==> config.mk <==
export PLATFORM = ihp-sg13g2
export DESIGN_NAME = regfile_div_arbiter
export DESIGN_NICKNAME = d
export VERILOG_FILES = /design/src/rtl/regfile_div_arbiter.sv
export SDC_FILE = /design/constraint.sdc
export NUM_CORES = 1
export LEC_CHECK = 0
export ABC_AREA = 1
export BUFFER_PORTS_ARGS = -buffer_cell sg13g2_buf_2
export CORE_UTILIZATION = 40
export CTS_CLUSTER_DIAMETER = 100
export CTS_CLUSTER_SIZE = 4
export DETAILED_ROUTE_END_ITERATION = 16
export HOLD_SLACK_MARGIN = 0.06
export PLACE_DENSITY_LB_ADDON = 0.08
export SYNTH_ARGS = -nofsm -noshare
export SYNTH_HDL_FRONTEND = slang
export SYNTH_SLANG_ARGS = --single-unit
==> constraint.sdc <==
create_clock -name clk -period 1.2 [get_ports clk]
set_input_delay 0.12 -clock clk [delete_from_list [all_inputs] [get_ports clk]]
set_output_delay 0.12 -clock clk [all_outputs]
set_load 0.01 [all_outputs]
==> src/rtl/regfile_div_arbiter.sv <==
// rtl/regfile_div_arbiter.sv - arbitrates the single-port divider-result register file
// between the divider (writer) and the back-substitution stage (reader).
module regfile_div_arbiter #(
  parameter int ADDR_W = 4,
  parameter int DATA_W = 32,
  parameter int SIZE   = 16
) (
  input  logic              clk,
  input  logic              rst,
  input  logic              clr,
  input  logic              wr_valid,
  input  logic [ADDR_W-1:0] wr_addr,
  input  logic [DATA_W-1:0] wr_data,
  output logic              wr_ready,
  input  logic              rd_valid,
  input  logic [ADDR_W-1:0] rd_addr,
  output logic              rd_ready,
  output logic              rd_rsp_valid,
  output logic [DATA_W-1:0] rd_rsp_data,
  output logic              rf_wr_en,
  output logic              rf_rd_en,
  output logic [ADDR_W-1:0] rf_addr,
  output logic [DATA_W-1:0] rf_D,
  input  logic [DATA_W-1:0] rf_Q,
  output logic [ADDR_W:0]   wr_count,
  output logic              all_written,
  output logic              addr_err
);

  localparam int NENT = 2 ** ADDR_W;
  localparam logic [ADDR_W:0] SIZE_L = (ADDR_W + 1)'(SIZE);

  logic [NENT-1:0] sb;
  logic            last_rd;
  logic            rsp_oor;
  logic            wr_oor, rd_oor;
  logic            we, re;
  logic            gnt_wr, gnt_rd;

  assign wr_oor = {1'b0, wr_addr} >= SIZE_L;
  assign rd_oor = {1'b0, rd_addr} >= SIZE_L;

  // Out-of-range reads are eligible so they can be answered (with zero) and flagged.
  assign we = wr_valid & ~clr;
  assign re = rd_valid & ~clr & (rd_oor | sb[rd_addr]);

  assign gnt_wr = rst & we & (~re | last_rd);
  assign gnt_rd = rst & re & ~gnt_wr;

  assign wr_ready    = gnt_wr;
  assign rd_ready    = gnt_rd;
  assign all_written = (wr_count == SIZE_L);
  assign rd_rsp_data = (rd_rsp_valid && !rsp_oor) ? rf_Q : '0;

  always_comb begin
    rf_wr_en = 1'b0;
    rf_rd_en = 1'b0;
    rf_addr  = '0;
    rf_D     = '0;
    if (gnt_wr && !wr_oor) begin
      rf_wr_en = 1'b1;
      rf_addr  = wr_addr;
      rf_D     = wr_data;
    end else if (gnt_rd && !rd_oor) begin
      rf_rd_en = 1'b1;
      rf_addr  = rd_addr;
    end
  end

  always_ff @(posedge clk or negedge rst) begin
    if (!rst) begin
      sb           <= '0;
      wr_count     <= '0;
      addr_err     <= 1'b0;
      rd_rsp_valid <= 1'b0;
      rsp_oor      <= 1'b0;
      last_rd      <= 1'b1;
    end else begin
      addr_err     <= (gnt_wr & wr_oor) | (gnt_rd & rd_oor);
      rd_rsp_valid <= gnt_rd;
      rsp_oor      <= rd_oor;
      if (gnt_wr)
        last_rd <= 1'b0;
      else if (gnt_rd)
        last_rd <= 1'b1;
      // Count distinct entries only; rewrites leave the count alone.
      if (clr) begin
        sb       <= '0;
        wr_count <= '0;
      end else if (gnt_wr && !wr_oor) begin
        sb[wr_addr] <= 1'b1;
        if (!sb[wr_addr])
          wr_count <= wr_count + (ADDR_W + 1)'(1);
      end
    end
  end

endmodule
-- Word level (Yosys, flattened, before mapping)
Index checks and enable logic that the tools add are counted.
- input bits: 77
- logic and storage cells: 46
- register bits: 23
- output and inout bits: 80
- reductions and logical operators: 4
- equal/unequal tests: 2
- $add $sub $neg: 1
- bitwise operators: 12
- multiplexer cells: 20
- $lt $le $gt $ge: 3
- operator list (operator ; number):
    32-bit 2-to-1 mux ; 2
    16-bit 2-to-1 mux ; 2
    16-bit bitwise OR ; 1
    5-bit 2-to-1 mux ; 3
    4-bit by 5-bit less-than comparator with 1-bit output (second input constant) ; 2
    1-bit binary-select mux with 4-bit select ; 2
    1-bit 2-to-1 mux ; 8
    4-bit 2-to-1 mux ; 2
    1-bit bitwise AND ; 7
    5-bit by 1-bit adder with 5-bit output (second input constant) ; 1
    5-bit equality test (second input constant) ; 1
    1-bit demux with 4-bit select ; 1
    4-bit by 1-bit >= comparator with 1-bit output (second input constant) ; 1
    2-bit nonzero test ; 2
    1-bit inverter ; 3
    2-bit inequality test (second input constant) ; 1
    2-bit AND reduction ; 1
    1-bit logical AND ; 1
    1-bit bitwise OR ; 1

-- Logic depth before layout (Yosys ltp)
Gate-level depths: netlist of the first run.
- word-level depth: 10
- mapped depth: 14
- gate-level depth less buffers: 11

-- Worst setup path before layout of the first run
OpenSTA, ideal clock, no wires.
- path type: register to output
- start: register sb[8]
- end: output rf_addr[0]
- slack: -0.019 ns
- arrival time: 1.099 ns
- cell stages (with the launch flop): 13
- cells stage by stage: dfrbpq_1 nor2_2 nor2b_2 nand2_1 nand3_1 nand3_1 nand2_1 nand3_1 and2_1 buf_4 nor2_1 nand2_1 nand2_1
- longest elaborated chain between the ends: 10
- RTL lines (item ; RTL line ; text):
    from (decl) ; 33 ; logic [NENT-1:0] sb;
    from (signal assigned) ; 72 ; sb <= '0;
    from (signal assigned) ; 88 ; sb <= '0;
    from (signal, indexed assignment) ; 91 ; sb[wr_addr] <= 1'b1;
    1-bit binary-select mux with 4-bit select * ; 45 ; assign re = rd_valid & ~clr & (rd_oor | sb[rd_addr]);
    1-bit 2-to-1 mux (not written as such) * ; 45 ;
    1-bit bitwise AND * ; 45 ;
    1-bit inverter ; 47 ; assign gnt_wr = rst & we & (~re | last_rd);
    1-bit bitwise OR ; 47 ;
    1-bit bitwise AND ; 47 ;
    1-bit inverter ; 48 ; assign gnt_rd = rst & re & ~gnt_wr;
    1-bit bitwise AND * ; 48 ;
    via rd_ready ; 17 ; output logic rd_ready,
    4-bit 2-to-1 mux * ; 64 ; end else if (gnt_rd && !rd_oor) begin
    4-bit 2-to-1 mux * ; 60 ; if (gnt_wr && !wr_oor) begin
    to (decl) ; 22 ; output logic [ADDR_W-1:0] rf_addr,
The timed path passes the listed nets; every way through them passes the cells marked *. The select of a mux whose other input is x is not followed.

-- Worst setup path after layout of the first run
- start: register sb[10]
- end: output rf_addr[1]
- longest elaborated chain between the ends: 10
- RTL lines (item ; RTL line):
    1-bit binary-select mux with 4-bit select * ; 45
    1-bit 2-to-1 mux (not written as such) * ; 45
    1-bit bitwise AND * ; 45
    1-bit inverter ; 47
    1-bit bitwise OR ; 47
    1-bit bitwise AND ; 47
    1-bit inverter ; 48
    1-bit bitwise AND ; 48
    4-bit 2-to-1 mux ; 64
    4-bit 2-to-1 mux * ; 60
Every way passes the cells marked *; elsewhere a longest branch is shown, timed or not. The select of a mux whose other input is x is not followed.

==> flow_summary.ini, run 1 <==
[status]
violations_in_the_final_reports = negative setup slack
result_of_the_run = complete, but fails checks

[floorplanning]
floorplan.die_area_um2 = 17000
io-pin-count = 157
std_cell_rows = 24
die-width_um = 130
n_tap_cell = 0
floorplan.initialDensity_pct = 42.2
fp.coreArea_um2 = 8620
floorplan.die.height_um = 130

[placement]
placed_area_um2 = 5600
place.detailed.instances = 559
post-dp-hpwl_um = 10600
post_place_worst_slack_ns = -0.236
placement.io_buffers = 155
globalplace.congestion = 0.594

[final_layout]
layout-area-overhead-vs-synth_pct = 71.8
fin_util_pct = 72.5
drive_above_1_share_pct = 46.4
footprint_of_the_multi_input_gates_um2 = 2150
fill_cells = 439
stdcell_area_um2 = 6250
layout.cells.non_filler = 573
finish.net_count = 651
n_antenna_cell = 0
register_area_um2 = 1140

[cts]
cts_tree = built
tritoncts_num_sinks = 23
cts.root.buffer_cell = buf_4
clk_latency_ns = 0.20
cts_htree_levels = 2
clkSlewWorstSetupHoldPaths_ns = 0.05
tritoncts.num_buffers = 5
max-clock-path-buffers = 2

[drt]
remaining_design_rule_violation_count = 0
route.detailed.wl_per_inst_um = 22.1
vias = 2788
viasPerCell = 4.87
drt_total_wl_um = 12700
antenna_left = 0
dr.pass1.iters = 4
starting_drc_count_in_detailed_routing = 173

[synth]
synth_largest_type_area_fraction_pct = 31.0
synth-main-ff-cell = dfrbpq_1
mappedNetlistNets = 418
synth.most_common_cell = nand2_1
synth_sequential_area_ratio_pct = 31.0
synth_warnings = 1
cell_area_synth_um2 = 3640
post_syn_instances = 341
yosys-top-cells-count = nand2_1 (100), inv_1 (64), nand3_1 (36)
synth.distinct_cells = 24
ys_ff_latch = 23
synth_largest_area_cell = dfrbpq_1
most_area_consuming_cells_after_synthesis = dfrbpq_1 (31%), nand2_1 (20%), inv_1 (9.6%)
syn_avg_cell_area_um2 = 10.7

[timing]
timing_hold_violations_final = 0
setup-violations-final = 59
pins_over_their_fanout_limit = 0
rsz0062_at_grt = yes
setup_ws_ns = -0.311
maxSlewViolCount = 0
final.period_utilization_pct = 126
slew_headroom_pct = 89.6
layout_min_cycle_time_ns = 1.51
max_freq_mhz = 662
max_slew.worst_pin.slew_ns = 0.260
clock-skew-final_ns = 0.00732

[critical_path]
critPathCaptureType = primary output
worstRegToRegCells = 14
worstPathRequired_ns = 1.08
crit_arrival_ns = 1.39
critical_path_class = reg2out
crit_path_max_fanout = 6
crit_path_start_kind = flop

[global_routing]
pin_count_of_the_biggest_net_entering_global_routing = 9
grt_overflow = 0
via_count_of_the_first_global_routing_pass = 2718
antenna_found_initial = 0
grt_pass1_wl_um = 18900
globalRouteTotalUtil_pct = 9.74

[pwr]
total_power_of_the_final_layout_w = 0.00185
power_per_unit_of_standard_cell_area_nw_per_um2 = 295
ir_worst_vdd_mv = 6.40
power.leakage_nw = 199

[min_path]
holdCritPathClass = in2async

[job]
cap_violations = 0
power breakdown:
group	switching (W)	total, W	internal, W
registers	0.00000904	0.00106	0.00105
logic	0.000197	0.000442	0.000245
clock network	0.000187	0.000343	0.000157
cells by family (layout without fill, tap and decap cells):
logic type / Yosys count / in the layout / synth area share (%)
and+or+nand+nor: 203 / 203 / 45.8
buffers and inverters: 83 / 315 / 14.6
AOI/OAI and AO/OA: 30 / 30 / 8.07
DFF: 23 / 23 / 31.0
other: 1 / 1 / 0.199
xor gates and xnor gates: 1 / 1 / 0.399
worst max-delay path, stage by stage (launching register included):
cell and delay (ns):
dfrbpq_1 0.20, inv_2 0.04, nand2_2 0.03, nand3_1 0.08, nand3_1 0.05, nand3_1 0.10
nand2_2 0.06, nand3_1 0.10, and2_2 0.13, buf_8 0.08, nor2_2 0.11, nand2_1 0.08
nand2_1 0.04, buf_2 0.08
metrics by stage:
step | TNS [ns] | hold WS, ns
6_report | -13.83 | 0.209
5_1_grt | -19.30 | 0.218
4_1_cts | -11.85 | 0.209
3_5_place_dp | -9.20 | 0.311
3_3_place_gp | -5.24 | 0.312
2_1_floorplan | 0 | 0.217
final cells by class:
| cell class | count | share of cell area (%) |
|---|---|---|
| tie cells | 1 | 0.116 |
| clock buffers | 5 | 1.16 |
| clock inverters | 1 | 0.0870 |
| flip-flops and latches | 23 | 18.2 |
| inverters | 66 | 6.44 |
| repair buffers | 243 | 39.6 |
| multi-input cells | 234 | 34.3 |
cells in the final DEF (no fill, tap or decap), types with 11 or more instances in the layout:
master and n:
nand2_1 73, nand2_2 37, nand3_1 36, o21ai_1 16, inv_2 11, buf_1 65
nor2b_1 19, inv_1 53, buf_2 160, dfrbpq_1 15, nor2b_2 17, buf_8 12
flip-flops by register name, summed over array words and instances (netlist names):
signal and count:
wr_count 5, sb 16, last_rd 1, rd_rsp_valid 1
repair_timing:
| item | 4_1_cts | 5_1_grt |
|---|---|---|
| resized for setup | 45 | 51 |
| hold buffers | 0 | 0 |
| pin swaps | 8 | 19 |
| setup buffers | 8 | 8 |
| setup endpoints to repair | 59 | 63 |
| cloned | 0 | 0 |
per-layer routing:
| metal | vias to the layer above | track usage [%] | routed length (um) |
|---|---|---|---|
| Metal1 | 1513 | - | - |
| Metal2 | 1200 | 26.6 | 7270 |
| Metal3 | 75 | 14.0 | 5060 |
| Metal4 | 0 | 0 | 352 |
| Metal5 | - | 0 | 0 |
final timing paths:
check	startpoint	end	slack, ns
max reg2reg	sb[10]	sb[3]	-0.17
max in group asynchronous	rst	sb[1]	0.66
max	sb[10]	rf_addr[1]	-0.31
min reg2reg	wr_count[4]	wr_count[4]	0.33
min	rst	sb[10]	0.21
min in group clk	rd_valid	last_rd	0.28
No activity file was read; power rests on OpenSTA's default activity.
==> run 2: changes to the inputs <==
--- a/config.mk
+++ b/config.mk
@@ -7,7 +7,7 @@
 export LEC_CHECK = 0
 export ABC_AREA = 1
 export BUFFER_PORTS_ARGS = -buffer_cell sg13g2_buf_2
-export CORE_UTILIZATION = 40
+export CORE_UTILIZATION = 30
 export CTS_CLUSTER_DIAMETER = 100
 export CTS_CLUSTER_SIZE = 4
 export DETAILED_ROUTE_END_ITERATION = 16
==> flow_summary.ini, run 2 (synthesized netlist as in run 1, its figures left out) <==
[placement]
globalplace.congestion = 0.611
post-dp-hpwl_um = 10400
placed_area_um2 = 5540
placement.io_buffers = 155

[final_layout]
fin_util_pct = 50.4
layout_commonest_cell = buf_2
largest-register = sb
n_antenna_cell = 0
regs_by_ff_count = sb: 16 flops, wr_count: 5 flops
layout-area-overhead-vs-synth_pct = 60.3
stdcell_area_um2 = 5830
finish.net_count = 643
drive_above_1_share_pct = 40.5
final_cell_mix = buf_2 (164), nand2_1 (94), buf_1 (58)
largest_reg_flops = 16

[global_routing]
via_count_of_the_first_global_routing_pass = 2864
globalRouteTotalUtil_pct = 7.67
grt_overflow = 0
grt_pass1_wl_um = 18600
pin_count_of_the_biggest_net_entering_global_routing = 9
antenna_found_initial = 0

[floorplanning]
n_tap_cell = 0
io-pin-count = 157
die-width_um = 145
floorplan.die_area_um2 = 21100
std_cell_rows = 28
fp.coreArea_um2 = 11600
floorplan.die.height_um = 145
floorplan.initialDensity_pct = 31.4

[timing]
layout_min_cycle_time_ns = 1.44
max_freq_mhz = 696
pins_over_their_fanout_limit = 0
final.period_utilization_pct = 120
setup_ws_ns = -0.237
timing_hold_violations_final = 0
rsz0062_at_grt = yes
slew_headroom_pct = 90.9
max_slew.worst_pin.slew_ns = 0.228
setup-violations-final = 60
clock-skew-final_ns = 0.00818
maxSlewViolCount = 0

[pwr]
ir_worst_vdd_mv = 6.03
portion_of_total_power_attributed_to_the_clock_network_pct = 18.6
comb_power_share_pct = 21.8
switchingPower_w = 0.000365
internal_power_summed_over_all_cells_w = 0.00142
power.leakage_nw = 393
reg_power_share_pct = 59.6
power_per_unit_of_standard_cell_area_nw_per_um2 = 306
p_sw_share_pct = 20.5

[critical_path]
crit_path_start_kind = flop
critPathCaptureType = primary output
worstRegToRegCells = 13
critical_path_class = reg2out
timing.reg2reg.setup_slack_ns = -0.12
worstPathRequired_ns = 1.08
crit_path_max_fanout = 5
crit_arrival_ns = 1.32

[status]
violations_in_the_final_reports = negative setup slack
result_of_the_run = complete, but fails checks

[drt]
antenna_left = 0
drt_total_wl_um = 12100
vias = 2754
starting_drc_count_in_detailed_routing = 66
viasPerCell = 4.87
wirelength_metal2_um = 5290
remaining_design_rule_violation_count = 0
route.detailed.wl_per_inst_um = 21.4
dr.pass1.iters = 4
route.metal4.wl_um = 340
wl_metal3_um = 6470

[cts]
clkSlewWorstSetupHoldPaths_ns = 0.04
cts_tree = built
ctsHoldBuffers = 0
cts_htree_levels = 2
cts.root.buffer_cell = buf_4
tritoncts_num_sinks = 23
clk_latency_ns = 0.20
max-clock-path-buffers = 2
tritoncts.num_buffers = 5

[min_path]
holdPathStages = 4
holdCritPathClass = in2reg

[job]
cap_violations = 0
==> run 2: cell types whose count changed in the layout (fill, tap and decap cells not counted), moves of 3 or more <==
cell and change:
inv_2 +4, nand2_1 +21, nor2b_2 -16, buf_2 +4, nand2_2 -21, inv_1 -3
buf_1 -7, nor2b_1 +16, buf_16 -6
==> run 2: path summary, 6_finish.rpt <==
path                        startpoint      endpoint
min reg2reg                wr_count[4]   wr_count[4]
min in group asynchronous          rst         sb[9]
max reg2reg                      sb[2]         sb[3]
min                           rd_valid  rd_rsp_valid
max                              sb[2]    rf_addr[2]
max in group asynchronous          rst   wr_count[3]
==> run 2: repair_timing <==
| item | in CTS | in global routing |
|---|---|---|
| setup endpoints to repair | 57 | 63 |
| setup buffers | 8 | 3 |
| pin swaps | 9 | 7 |
| resized for setup | 30 | 18 |
==> run 2: power by group through the flow <==
stage               logic (W)  clock network [W]  registers (W)
CTS                  0.000385           0.000339        0.00106
finish               0.000390           0.000332        0.00106
detailed placement   0.000365                  0        0.00108
global placement     0.000363                  0        0.00108
floorplan            0.000154                  0        0.00107
global route         0.000427           0.000366        0.00106
==> run 2: layout make-up <==
type                    count  area [um^2]
fillers                   727         5750
repair buffers            235         2210
multi-input cells         234         2000
flip-flops and latches     23         1140
inverters                  66          397
clock buffers               5         72.6
tie cells                   1         7.26
clock inverters             1         5.44
==> run 2: critical path, stage by stage, from the launching register on <==
cell and delay (ns):
dfrbpq_2 0.20, inv_4 0.03, nand2_2 0.03, nand3_1 0.09
nand3_1 0.05, nand3_1 0.10, nand2_2 0.06, nand3_1 0.09
and2_2 0.13, nor2_2 0.15, nand2_1 0.08, nand2_1 0.04
buf_2 0.08
==> run 2: metrics by stage <==
stage	setup TNS, ns	total power (W)	setup WS [ns]	hold slack [ns]	std cells
5_1_grt	-16.87	0.00186	-0.372	0.265	565
3_5_place_dp	-10.71	0.00144	-0.223	0.319	554
3_3_place_gp	-6.81	0.00144	-0.151	0.312	554
6_report	-9.76	0.00179	-0.237	0.260	565
4_1_cts	-12.04	0.00179	-0.281	0.253	567
2_1_floorplan	0	0.00123	0.00987	0.217	341
==> run 2: layer usage <==
metal / vias up / track usage (%) / part of all wire [%]
Metal1: 1499 / - / -
Metal2: 1207 / 16.2 / 44
Metal3: 48 / 14.4 / 53
Metal4: 0 / 0.282 / 2.8
Metal5: - / 0 / 0
==> run 3: changes to the inputs <==
==> constraint.sdc (replaced) <==
create_clock -name clk -period 1.5 [get_ports clk]
set_input_delay 0.15 -clock clk [delete_from_list [all_inputs] [get_ports clk]]
set_output_delay 0.15 -clock clk [all_outputs]
set_load 0.01 [all_outputs]
==> flow_summary.ini, run 3 (synthesized netlist as in run 1, its figures left out) <==
[status]
result_of_the_run = complete, but fails checks
violations_in_the_final_reports = negative setup slack

[final_layout]
layout-area-overhead-vs-synth_pct = 64.3
footprint_of_the_multi_input_gates_um2 = 2060
fill_cells = 714
n_antenna_cell = 0
largest-register = sb
fin_util_pct = 51.6
layout.cells.non_filler = 554
layout_commonest_cell = buf_2
regs_by_ff_count = sb: 16 flops, wr_count: 5 flops
finish.net_count = 632
register_area_um2 = 1150
final_cell_mix = buf_2 (157), nand2_1 (83), inv_1 (49), buf_1 (49), nand3_1 (36)
drive_above_1_share_pct = 45.3
largest_reg_flops = 16

[drt]
route.metal4.wl_um = 170
vias = 2687
route.detailed.wl_per_inst_um = 22.0
viasPerCell = 4.85
drt_total_wl_um = 12200
antenna_left = 0
remaining_design_rule_violation_count = 0
wl_metal3_um = 6220
starting_drc_count_in_detailed_routing = 135
wirelength_metal2_um = 5800
dr.pass1.iters = 4

[global_routing]
grt_overflow = 0
via_count_of_the_first_global_routing_pass = 2683
globalRouteTotalUtil_pct = 7.46
pin_count_of_the_biggest_net_entering_global_routing = 9
grt_pass1_wl_um = 18100
antenna_found_initial = 0

[floorplanning]
floorplan.initialDensity_pct = 31.4
floorplan.die.height_um = 145
die-width_um = 145
std_cell_rows = 28
n_tap_cell = 0
floorplan.die_area_um2 = 21100
io-pin-count = 157
fp.coreArea_um2 = 11600

[timing]
setup_ws_ns = -0.0411
max_slew.worst_pin.slew_ns = 0.296
max_freq_mhz = 649
pins_over_their_fanout_limit = 0
timing_hold_violations_final = 0
clock-skew-final_ns = 0.0107
slew_headroom_pct = 88.2
layout_min_cycle_time_ns = 1.54
setup-violations-final = 10
rsz0062_at_grt = yes
final.period_utilization_pct = 103
maxSlewViolCount = 0

[min_path]
holdCritPathClass = in2async

[cts]
ctsHoldBuffers = 0
cts.root.buffer_cell = buf_4
clkSlewWorstSetupHoldPaths_ns = 0.05
clk_latency_ns = 0.20
tritoncts.num_buffers = 5
cts_tree = built
tritoncts_num_sinks = 23
max-clock-path-buffers = 2
cts_htree_levels = 2

[critical_path]
worst_path_largest_cell_delay_ns = 0.20
cp.depth = 18
critical_path.top_delay_family = buffers and inverters
critical_path.cell_chain = inv_2 > nand2_1 > nand3_1 > nand3_1 > nand3_1 > nand2_2 > nand3_1 > buf_1 > buf_1 > buf_1 > buf_1 > buf_1 > buf_2 > nand3_1 > buf_4 > buf_2 > nand3_1 > nand2_1
crit_path_max_fanout = 4
worst_path_most_repeated_cell = nand3_1
worstPathRequired_ns = 1.58
critPathCaptureType = flop
crit_path_start_kind = flop
crit_buf_inv = 9
worstRegToRegCells = 18
critical_path_class = reg2reg
slowest_cell_on_crit_path = dfrbpq_2
crit_arrival_ns = 1.62

[placement]
globalplace.congestion = 0.609
post-dp-hpwl_um = 9840
placement.io_buffers = 155
place.detailed.instances = 512
post_place_worst_slack_ns = -0.0455

[pwr]
power_per_unit_of_standard_cell_area_nw_per_um2 = 243
ir_worst_vdd_mv = 8.54
total_power_of_the_final_layout_w = 0.00145
power.leakage_nw = 390

[job]
cap_violations = 0
-- run 3: cell types whose count changed in the layout (fill, tap and decap cells not counted), sizes merged --
cell,delta
buf,-11
-- run 3: per-layer routing --
| layer | global-route usage (%) | share of wire, % |
|---|---|---|
| Metal5 | 0 | 0 |
| Metal4 | 0.0652 | 1.4 |
| Metal3 | 13.7 | 51 |
| Metal2 | 16.3 | 48 |
-- run 3: final cells by class --
class	count	area share, %
tie	1	0.121
multi-input combinational	234	34.5
inverter	66	6.74
clock buffer	5	1.21
timing repair buffer	224	38.0
clock inverter	1	0.0910
sequential	23	19.3
-- run 3: worst reg2reg max path, delay by kind of cell, from the launching register on --
family                 cells  stage delay, ns
buffers and inverters      9            0.64
DFF                        1            0.20
and+or+nand+nor            9            0.58
-- run 3: what timing repair did --
action | in CTS | in global routing
pin swaps | 11 | 16
setup endpoints to repair | 28 | 52
setup buffers | 25 | 13
resized for setup | 41 | 51
-- run 3: through the flow --
stage / hold slack [ns] / TNS, ns / cell area (um^2)
3_3_place_gp: 0.297 / 0 / 5160
4_1_cts: 0.173 / 0 / 5560
6_report: 0.177 / -0.254 / 5980
2_1_floorplan: 0.247 / 0 / 3640
3_5_place_dp: 0.299 / -0.582 / 5160
5_1_grt: 0.169 / -4.67 / 5980
-- run 3: path summary, 6_finish.rpt --
path                            slack (ns)           to    start
min in group clk                      0.22  wr_count[4]      clr
worst max-delay path                 -0.04  wr_count[3]   sb[11]
max in group asynchronous             0.79        sb[1]      rst
worst max register to register       -0.04  wr_count[3]   sb[11]
worst min register to register        0.31      last_rd  last_rd
worst min-delay path                  0.18        sb[3]      rst
-- run 3: power by group --
group / switching, W / internal [W]
logic: 0.000151 / 0.000180
clock network: 0.000147 / 0.000125
registers: 0.00000652 / 0.000844
total: 0.000305 / 0.00115
